### config.mk
export PLATFORM = ihp-sg13g2
export DESIGN_NAME = i2c_master_byte_ctrl
export DESIGN_NICKNAME = d
export VERILOG_FILES = /design/src/rtl/i2c_master_byte_ctrl.sv
export SDC_FILE = /design/constraint.sdc
export NUM_CORES = 1
export LEC_CHECK = 0
export BUFFER_PORTS_ARGS = -buffer_cell sg13g2_buf_2
export CAP_MARGIN = 30
export CELL_PAD_IN_SITES_DETAIL_PLACEMENT = 0
export CELL_PAD_IN_SITES_GLOBAL_PLACEMENT = 1
export CORE_UTILIZATION = 40
export DETAILED_ROUTE_END_ITERATION = 16
export PLACE_DENSITY_LB_ADDON = 0.1
export SLEW_MARGIN = 20
export SYNTH_ARGS = -nofsm -noshare
export SYNTH_HDL_FRONTEND = slang
export SYNTH_SLANG_ARGS = --single-unit
### constraint.sdc
create_clock -name clk_i -period 1.8 [get_ports clk_i]
set_input_delay 0.36 -clock clk_i [delete_from_list [all_inputs] [get_ports clk_i]]
set_output_delay 0.36 -clock clk_i [all_outputs]
set_load 0.02 [all_outputs]
### src/rtl/i2c_master_byte_ctrl.sv
// Byte sequencer for i2c_master_phy: expands byte requests into bit commands.
// Optional per-command watchdog enabled by defining I2C_CTRL_TIMEOUT_EN.
package i2c_master_pkg;
    typedef enum logic [2:0] {
        CMD_IDLE  = 3'd0,
        CMD_START = 3'd1,
        CMD_STOP  = 3'd2,
        CMD_WRITE = 3'd3,
        CMD_READ  = 3'd4
    } phy_cmd_e;
endpackage

module i2c_master_byte_ctrl
    import i2c_master_pkg::*;
#(
    parameter int unsigned TIMEOUT_CYCLES = 1_000_000
) (
    input  logic       clk_i,
    input  logic       rst_i,
    input  logic       req_valid_i,
    output logic       req_ready_o,
    input  logic       req_start_i,
    input  logic       req_stop_i,
    input  logic       req_read_i,
    input  logic       req_nodata_i,
    input  logic       req_nack_i,
    input  logic [7:0] req_wdata_i,
    output logic       rsp_valid_o,
    output logic [7:0] rsp_rdata_o,
    output logic       rsp_ack_o,
    output logic       rsp_arb_lost_o,
    output logic       rsp_timeout_o,
    output logic       bus_owned_o,
    output logic [2:0] phy_cmd_o,
    output logic       phy_data_o,
    input  logic       phy_data_i,
    input  logic       phy_cmd_done_i,
    input  logic       phy_arb_lost_i,
    input  logic       phy_bus_busy_i
);

    typedef enum logic [2:0] {
        S_IDLE,
        S_WAIT_BUS,
        S_START,
        S_BIT,
        S_ACK,
        S_STOP,
        S_DRAIN,
        S_RESP
    } state_e;

    state_e     state_q, state_d;
    logic [2:0] bit_cnt_q, bit_cnt_d;
    logic       stop_q, stop_d;
    logic       read_q, read_d;
    logic       nodata_q, nodata_d;
    logic       nack_q, nack_d;
    logic [7:0] wdata_q, wdata_d;
    logic [7:0] rdata_q, rdata_d;
    logic       ack_q, ack_d;
    logic       arb_q, arb_d;
    logic       to_q, to_d;
    logic       owned_q, owned_d;
    logic       ready_q;
    phy_cmd_e   cmd_q, cmd_d;
    logic       pdata_q, pdata_d;
    logic       accept;
    logic       active;
    logic       wd_hit;

    assign accept = req_valid_i && ready_q;
    assign active = state_q inside {S_WAIT_BUS, S_START, S_BIT, S_ACK, S_STOP};

`ifdef I2C_CTRL_TIMEOUT_EN
    localparam int unsigned WD_W = $clog2(TIMEOUT_CYCLES + 1);
    localparam logic [WD_W-1:0] WD_LAST = WD_W'(TIMEOUT_CYCLES - 1);

    logic [WD_W-1:0] wd_q;
    logic            wd_run;

    assign wd_run = state_q inside {S_START, S_BIT, S_ACK, S_STOP, S_DRAIN};
    assign wd_hit = wd_run && !phy_cmd_done_i && (wd_q == WD_LAST);

    always_ff @(posedge clk_i or posedge rst_i) begin
        if (rst_i) begin
            wd_q <= '0;
        end else if (!wd_run || phy_cmd_done_i || wd_hit) begin
            wd_q <= '0;
        end else begin
            wd_q <= wd_q + 1'b1;
        end
    end
`else
    logic unused_timeout;

    assign unused_timeout = (TIMEOUT_CYCLES != 0);
    assign wd_hit         = 1'b0;
`endif

    always_comb begin
        state_d   = state_q;
        bit_cnt_d = bit_cnt_q;
        stop_d    = stop_q;
        read_d    = read_q;
        nodata_d  = nodata_q;
        nack_d    = nack_q;
        wdata_d   = wdata_q;
        rdata_d   = rdata_q;
        ack_d     = ack_q;
        arb_d     = arb_q;
        to_d      = to_q;
        owned_d   = owned_q;
        cmd_d     = CMD_IDLE;
        pdata_d   = 1'b1;

        unique case (state_q)
            S_IDLE: begin
                if (accept) begin
                    stop_d    = req_stop_i;
                    read_d    = req_read_i;
                    nodata_d  = req_nodata_i;
                    nack_d    = req_nack_i;
                    wdata_d   = req_wdata_i;
                    rdata_d   = 8'h00;
                    ack_d     = 1'b0;
                    arb_d     = 1'b0;
                    to_d      = 1'b0;
                    bit_cnt_d = 3'd7;
                    if (req_start_i && !owned_q && phy_bus_busy_i) begin
                        state_d = S_WAIT_BUS;
                    end else if (req_start_i) begin
                        state_d = S_START;
                    end else if (!req_nodata_i) begin
                        state_d = S_BIT;
                    end else if (req_stop_i) begin
                        state_d = S_STOP;
                    end else begin
                        state_d = S_RESP;
                    end
                end
            end
            S_WAIT_BUS: begin
                if (!phy_bus_busy_i) begin
                    state_d = S_START;
                end
            end
            S_START: begin
                if (phy_cmd_done_i) begin
                    owned_d = 1'b1;
                    if (!nodata_q) begin
                        state_d = S_BIT;
                    end else begin
                        state_d = stop_q ? S_STOP : S_RESP;
                    end
                end
            end
            S_BIT: begin
                if (phy_cmd_done_i) begin
                    if (read_q) begin
                        rdata_d = {rdata_q[6:0], phy_data_i};
                    end
                    if (bit_cnt_q == 3'd0) begin
                        state_d = S_ACK;
                    end else begin
                        bit_cnt_d = bit_cnt_q - 3'd1;
                    end
                end
            end
            S_ACK: begin
                if (phy_cmd_done_i) begin
                    if (!read_q) begin
                        ack_d = phy_data_i;
                    end
                    state_d = stop_q ? S_STOP : S_RESP;
                end
            end
            S_STOP: begin
                if (phy_cmd_done_i) begin
                    owned_d = 1'b0;
                    state_d = S_RESP;
                end
            end
            S_DRAIN: begin
                if (phy_cmd_done_i) begin
                    state_d = S_RESP;
                end
            end
            S_RESP: begin
                state_d = S_IDLE;
            end
            default: begin
                state_d = S_IDLE;
            end
        endcase

        if (wd_hit) begin
            to_d    = 1'b1;
            owned_d = 1'b0;
            state_d = S_RESP;
        end

        // No command is in flight while waiting for the bus, so skip the drain.
        if (phy_arb_lost_i && active) begin
            arb_d   = 1'b1;
            owned_d = 1'b0;
            if (phy_cmd_done_i || state_q == S_WAIT_BUS) begin
                state_d = S_RESP;
            end else begin
                state_d = S_DRAIN;
            end
        end

        unique case (1'b1)
            state_d == S_START: cmd_d = CMD_START;
            state_d == S_STOP:  cmd_d = CMD_STOP;
            state_d == S_BIT && read_d: cmd_d = CMD_READ;
            state_d == S_BIT && !read_d: begin
                cmd_d   = CMD_WRITE;
                pdata_d = wdata_d[bit_cnt_d];
            end
            state_d == S_ACK && read_d: begin
                cmd_d   = CMD_WRITE;
                pdata_d = nack_d;
            end
            state_d == S_ACK && !read_d: cmd_d = CMD_READ;
            default: cmd_d = CMD_IDLE;
        endcase
    end

    always_ff @(posedge clk_i or posedge rst_i) begin
        if (rst_i) begin
            state_q   <= S_IDLE;
            bit_cnt_q <= 3'd7;
            stop_q    <= 1'b0;
            read_q    <= 1'b0;
            nodata_q  <= 1'b0;
            nack_q    <= 1'b0;
            wdata_q   <= 8'h00;
            rdata_q   <= 8'h00;
            ack_q     <= 1'b0;
            arb_q     <= 1'b0;
            to_q      <= 1'b0;
            owned_q   <= 1'b0;
            ready_q   <= 1'b0;
            cmd_q     <= CMD_IDLE;
            pdata_q   <= 1'b1;
        end else begin
            state_q   <= state_d;
            bit_cnt_q <= bit_cnt_d;
            stop_q    <= stop_d;
            read_q    <= read_d;
            nodata_q  <= nodata_d;
            nack_q    <= nack_d;
            wdata_q   <= wdata_d;
            rdata_q   <= rdata_d;
            ack_q     <= ack_d;
            arb_q     <= arb_d;
            to_q      <= to_d;
            owned_q   <= owned_d;
            ready_q   <= (state_d == S_IDLE);
            cmd_q     <= cmd_d;
            pdata_q   <= pdata_d;
        end
    end

    assign req_ready_o    = ready_q;
    assign rsp_valid_o    = (state_q == S_RESP);
    assign rsp_rdata_o    = rdata_q;
    assign rsp_ack_o      = ack_q;
    assign rsp_arb_lost_o = arb_q;
    assign rsp_timeout_o  = to_q;
    assign bus_owned_o    = owned_q;
    assign phy_cmd_o      = cmd_q;
    assign phy_data_o     = pdata_q;

endmodule

==> results.json, run 1 <==
{
  "status": "finished, final reports clean",
  "wl_metal3_mm": 3.00,
  "htree_levels": 3,
  "syn_nets": 217,
  "post-cts-setup-buffer-count": 0,
  "dieArea_um2": 15800,
  "dr_wl_metal4_um": 140,
  "io_pins": 38,
  "grtUsageTotal": 0.0592,
  "clock_latency_ns": 0.23,
  "clock_path_buffers": 2,
  "rows": 23,
  "avgViaCountPerCell": 6.04,
  "synth_cell_types": 30,
  "finalHoldViolations": 0,
  "dr.pass1.iters": 4,
  "drc_errors": 0,
  "dpl.hpwl_mm": 4.89,
  "gp_congestion": 0.486,
  "hold_buffers": 0,
  "final_cells": 255,
  "ant_nets": 0,
  "start_util": 0.419,
  "drive_gt1_frac": 0.196,
  "crit_path_cell_trace": "or2_1 > nor2_2 > buf_1 > a221oi_1 > and2_1 > nand3_1 > o21ai_1",
  "setup_ws_ns": 0.251,
  "min_period_ns": 1.55,
  "port_buffers": 36,
  "required_ns": 1.90,
  "clockPowerShare": 0.139,
  "internal-power_uw": 1930,
  "finClkSkew_ns": 0.00479,
  "critical_path_class": "register to register",
  "syn_to_final_growth_pct": 14.1,
  "syn_avg_cell_area_um2": 16.7,
  "grt_max_degree": 9,
  "yosysSeqAreaShare": 0.506,
  "die_width_um": 126,
  "dpl_worst_slack_ns": 0.199,
  "wl_per_cell_um": 24.9,
  "clkTransAtPathRegs_ns": 0.04,
  "maxCapViolCount": 0,
  "cp_max_fo": 8,
  "setup_viol": 0,
  "crit_family": "simple AND/OR/NAND/NOR gates",
  "grt_pass1_wl_mm": 10.0,
  "design.core.area_um2": 7850,
  "syn_area_um2": 3290,
  "antenna_found_initial": 0,
  "numCtsBuffers": 9,
  "grt_pass1_vias": 1636,
  "final-max-slew-violation-count": 0,
  "ys_ff_latch": 34,
  "tapCellCount": 0,
  "tns_ns": 0,
  "yosys_warnings": 1,
  "path_buf_inv": 1,
  "grt_remaining_overflow": 0,
  "cts_root_buf": "buf_4",
  "ctsResizeCount": 0,
  "netSwitchingFraction": 0.298,
  "worstPathArrival_ns": 1.64,
  "worst_setup_path_start_kind": "register",
  "worstMarginPinSlew_ns": 0.344,
  "relSlewSlack": 0.863,
  "nets": 271,
  "vias": 1541,
  "rsz0062_at_grt": "false",
  "combPwrFrac": 0.325,
  "vdd_drop_max_mv": 4.71,
  "hold_class": "input pin to register",
  "drtIter0Drc": 91,
  "crit_path_top_delay_cell": "a221oi_1",
  "period_share": 0.860,
  "synthCells": 197,
  "cts_sinks": 34,
  "p_sw_uw": 821,
  "cpPeakStageDelay_ns": 0.32,
  "antenna-diode-count": 0,
  "metal2Wirelength_mm": 3.20,
  "routed_wl_mm": 6.34,
  "p_per_area_nw_per_um2": 734,
  "chipHeight_um": 126,
  "crit_path_end_kind": "register",
  "dp_cells": 240,
  "max_clock_freq_ghz": 0.646,
  "cts_tree": "done",
  "p_seq_frac": 0.536,
  "drv_fanout": 0,
  "p_leak_uw": 0.268
}
-- per-stage QoR --
step                total power, uW  hold slack, ns   util  area, um^2
detailed placement             2370           0.296  0.457        3590
global route                   2920           0.286  0.478        3750
floorplan                      2180           0.279      -        3290
finish                         2750           0.297  0.478        3750
global placement               2360           0.291  0.457        3590
CTS                            2770           0.285  0.478        3750
-- power by group through the flow --
stage | Clock [uW] | Combinational [uW] | Sequential [uW]
after floorplan | 0 | 670 | 1510
after global placement | 0 | 878 | 1480
after detailed placement | 0 | 880 | 1490
after CTS | 394 | 895 | 1480
after global routing | 423 | 996 | 1500
final | 384 | 895 | 1480
-- synthesized netlist by cell type (all sizes together) --
master | n | area (um^2)
xor2 | 1 | 14.5
nand2b | 7 | 63.5
nor4 | 1 | 10.9
a21oi | 16 | 145
dfrbpq | 34 | 1670
mux2 | 12 | 218
nand2 | 9 | 65.3
nor2 | 12 | 94.3
a22oi | 6 | 65.1
inv | 22 | 120
o21ai | 20 | 181
nor3 | 4 | 36.3
nor2b | 5 | 49.0
a221oi | 5 | 72.6
nand3b | 3 | 38.1
nand3 | 13 | 118
and3 | 1 | 12.7
or4 | 1 | 14.5
tielo | 1 | 7.26
nand4 | 2 | 21.8
and2 | 7 | 65.3
buf | 9 | 151
and4 | 1 | 14.5
or2 | 5 | 45.4
-- state kept, by name, indices dropped and copies added, names as in the netlist --
register and flops:
bit_cnt_q 3, bus_owned_o 1, nack_q 1, nodata_q 1
phy_cmd_o 3, phy_data_o 1, read_q 1, req_ready_o 1
rsp_ack_o 1, rsp_arb_lost_o 1, rsp_rdata_o 8, state_q 3
stop_q 1, wdata_q 8
-- routing by layer --
metal	track usage	part of all wire	up-vias
Metal1	-	-	817
Metal2	0.147	0.50	691
Metal3	0.0963	0.47	33
Metal4	0	0.022	0
Metal5	0	0	-
-- worst paths after layout --
check,from,to,slack (ns),cells past startpoint
worst min register to register,rsp_rdata_o[3],rsp_rdata_o[4],0.30,2
worst max-delay path,state_q[0],phy_data_o,0.25,7
worst max register to register,state_q[0],phy_data_o,0.25,7
min in group asynchronous,rst_i,phy_cmd_o[0],0.49,2
worst min-delay path,req_wdata_i[6],wdata_q[6],0.30,3
max in group asynchronous,rst_i,stop_q,0.92,4
-- cell usage in the layout (no fill, tap or decap) --
| master | instances |
|---|---|
| and2_1 | 6 |
| and2_2 | 1 |
| nand2b_1 | 7 |
| nor3_1 | 4 |
| nor2_2 | 2 |
| buf_1 | 15 |
| mux2_1 | 12 |
| or2_1 | 5 |
| a21oi_1 | 16 |
| nor2_1 | 10 |
| buf_4 | 10 |
| xor2_1 | 1 |
| nand4_1 | 2 |
| a22oi_1 | 6 |
| or4_1 | 1 |
| and3_1 | 1 |
| nand3_1 | 13 |
| buf_2 | 36 |
| tielo | 1 |
| nor4_1 | 1 |
| a221oi_1 | 5 |
| nor2b_1 | 4 |
| nor2b_2 | 1 |
| nand2_1 | 9 |
| inv_1 | 28 |
| and4_1 | 1 |
| dfrbpq_1 | 34 |
| o21ai_1 | 20 |
| nand3b_1 | 3 |
-- logic make-up (layout without fill, tap and decap cells) --
| group | Yosys count | count (layout) | synth area share |
|---|---|---|---|
| other | 1 | 1 | 0.00221 |
| DFF | 34 | 34 | 0.506 |
| xor gates and xnor gates | 1 | 1 | 0.00441 |
| AOI/OAI and AO/OA | 47 | 47 | 0.141 |
| buffers and inverters | 31 | 89 | 0.0822 |
| muxes | 12 | 12 | 0.0662 |
| and+or+nand+nor | 71 | 71 | 0.197 |
-- worst min-delay path: stages --
cell and delay [ns]:
buf_2 0.06, nand2_1 0.03, o21ai_1 0.04
-- final cells by class --
cell class | instances | area [um^2]
tie cells | 1 | 7.26
inverters | 22 | 120
repair buffers | 52 | 450
flip-flops and latches | 34 | 1670
fillers | 494 | 4090
clock inverters | 6 | 32.7
multi-input cells | 131 | 1350
clock buffers | 9 | 131
Power figures use the tool's default switching activity.
==> run 2: changes to the inputs <==
--- a/config.mk
+++ b/config.mk
@@ -5,6 +5,7 @@
 export SDC_FILE = /design/constraint.sdc
 export NUM_CORES = 1
 export LEC_CHECK = 0
+export ABC_AREA = 1
 export BUFFER_PORTS_ARGS = -buffer_cell sg13g2_buf_2
 export CAP_MARGIN = 30
 export CELL_PAD_IN_SITES_DETAIL_PLACEMENT = 0
==> run 2 against run 1 <==
  * Setup slack gained 0.092 ns
  * Via count grew 3.1%
  * Worst hold slack gained 0.0019 ns
  * Largest power group unchanged
  * Die area grew 3.2%
  * Cell area grew 4.6%
  * Critical endpoint unchanged
  * Utilization shrank 0.86 points
  * Sequential power shrank 6%
  * Sequential cell count is the same
==> results.json, run 2 <==
{
  "routed_wl_mm": 6.24,
  "synth_largest_area_cell": "dfrbpq_1",
  "dp_cells": 285,
  "internal-power_uw": 1800,
  "avgViaCountPerCell": 5.30,
  "p_seq_frac": 0.533,
  "port_buffers": 36,
  "critPathLaunch": "state_q[1]",
  "cts_tree": "done",
  "gp_congestion": 0.455,
  "relSlewSlack": 0.914,
  "maxCapViolCount": 0,
  "syn_avg_cell_area_um2": 14.2,
  "crit_path_end_kind": "register",
  "worst_setup_path_start_kind": "register",
  "cts_sinks": 34,
  "fin_util": 0.470,
  "tns_ns": 0,
  "clock_latency_ns": 0.23,
  "design.core.area_um2": 8360,
  "clkTransAtPathRegs_ns": 0.04,
  "worstMarginPinSlew_ns": 0.215,
  "htree_levels": 3,
  "min_period_ns": 1.46,
  "drtIter0Drc": 108,
  "grt_max_degree": 9,
  "max_clock_freq_ghz": 0.686,
  "dr.pass1.iters": 4,
  "wl_per_cell_um": 20.8,
  "multi_input_comb_area_um2": 1440,
  "ctsResizeCount": 0,
  "layout_common_cells": "50 x nand2_1, 42 x inv_1, 37 x buf_2",
  "ant_nets": 0,
  "whs_ns": 0.299,
  "min_from": "rsp_rdata_o[7]",
  "io_pins": 38,
  "chipHeight_um": 128,
  "yosysMostFrequentCell": "nand2_1",
  "synth-main-ff-cell": "dfrbpq_1",
  "netSwitchingFraction": 0.311,
  "syn_nets": 262,
  "final_cells": 300,
  "start_util": 0.411,
  "grtUsageTotal": 0.0575,
  "worstPathArrival_ns": 1.56,
  "combPwrFrac": 0.320,
  "antenna_found_initial": 0,
  "synth_area_leaders": "dfrbpq_1 48%, nand2_1 11%, nand3_1 6.6%",
  "antenna-diode-count": 0,
  "yosysSeqAreaShare": 0.485,
  "numCtsBuffers": 9,
  "grt_pass1_vias": 1638,
  "final-max-slew-violation-count": 0,
  "netlist_top_cells_count": "50 x nand2_1, 36 x inv_1, 34 x dfrbpq_1, 25 x nand3_1, 16 x o21ai_1",
  "cp_max_fo": 8,
  "p_sw_uw": 813,
  "dpl.hpwl_mm": 4.93,
  "syn_area_um2": 3430,
  "hold_class": "register to register",
  "rsz0062_at_grt": "false",
  "dieArea_um2": 16300,
  "vias": 1589,
  "required_ns": 1.90,
  "r2r_start": "state_q[1]",
  "grt_pass1_wl_mm": 10.0,
  "p_leak_uw": 0.286,
  "drv_fanout": 0,
  "vdd_drop_max_mv": 6.36,
  "drc_errors": 0,
  "setup_viol": 0,
  "rows": 24,
  "critical_path_class": "register to register",
  "synth.top_cell.area_share": 0.485,
  "fillerInstances": 547,
  "die_width_um": 128,
  "hold_buffers": 0,
  "p_per_area_nw_per_um2": 665,
  "synth_cell_types": 28,
  "yosys_warnings": 1,
  "finalHoldViolations": 0,
  "nets": 316,
  "post-cts-setup-buffer-count": 0,
  "synthCells": 242,
  "drive_gt1_frac": 0.237,
  "layout_commonest_cell": "nand2_1",
  "status": "finished, final reports clean",
  "ys_ff_latch": 34,
  "cts_root_buf": "buf_4",
  "clock_path_buffers": 2,
  "syn_to_final_growth_pct": 14.3,
  "grt_remaining_overflow": 0,
  "tapCellCount": 0,
  "period_share": 0.809,
  "finClkSkew_ns": 0.00660,
  "layout.area.seq_um2": 1670,
  "clockPowerShare": 0.147
}
==> run 2: cell types whose count changed after synthesis, moves of 5 or more <==
cell / previous run / this run
nand2_2: 0 / 7
nor2_1: 10 / 15
or2_1: 5 / 0
nor2_2: 2 / 8
and2_1: 6 / 0
nand2_1: 9 / 50
inv_1: 22 / 36
a221oi_1: 5 / 0
a21oi_1: 16 / 9
nand3_1: 13 / 25
mux2_1: 12 / 0
==> run 2: path summary, 6_finish.rpt <==
kind,depth (start not counted),end,slack (ns)
worst max-delay path,12,phy_data_o,0.34
worst min-delay path,2,rsp_rdata_o[7],0.30
worst max register to register,12,phy_data_o,0.34
worst min register to register,2,rsp_rdata_o[7],0.30
max in group asynchronous,4,wdata_q[5],0.90
min in group asynchronous,2,rsp_rdata_o[0],0.50
==> run 2: power groups by stage <==
stage / clock network (uW) / registers [uW] / logic [uW]
2_1_floorplan: 0 / 1420 / 595
3_3_place_gp: 0 / 1410 / 846
3_5_place_dp: 0 / 1410 / 842
4_1_cts: 399 / 1390 / 846
5_1_grt: 433 / 1410 / 961
6_report: 384 / 1390 / 836
==> run 2: kinds of logic after synthesis <==
kind of cell,after synthesis,share of synthesized area
AO/OA/AOI/OAI,28,0.0760
XOR/XNOR,1,0.00423
flip-flops,34,0.485
AND/OR/NAND/NOR,130,0.327
multiplexers,2,0.0116
other,1,0.00211
buffers and inverters,46,0.0940
==> run 2: final cells by class <==
class,count,area share
flip-flops and latches,34,0.424
multi-input cells,161,0.366
repair buffers,50,0.110
inverters,39,0.0564
clock buffers,9,0.0333
clock inverters,6,0.00832
tie cells,1,0.00185
==> run 2: routing by layer <==
metal   track usage  wire [um]
Metal2        0.159       3530
Metal3       0.0805       2520
Metal4            0        200
Metal5            0          0
==> run 2: through the flow <==
step,total power (uW),cell area (um^2),setup WS (ns)
floorplan,2020,3430,0.547
global placement,2250,3760,0.270
global route,2800,3930,0.0905
finish,2610,3930,0.343
CTS,2640,3930,0.271
detailed placement,2250,3760,0.263
==> run 2: worst max-delay path, stage by stage, from the launching register on <==
cell	delay, ns
dfrbpq_1	0.26
nor2_2	0.16
nand2_2	0.08
nor2_2	0.18
buf_2	0.18
nand2_1	0.07
nand2_1	0.06
nand2_1	0.06
nand3_1	0.05
nand3_1	0.09
nand2_1	0.06
nor2_2	0.03
nor2_1	0.05
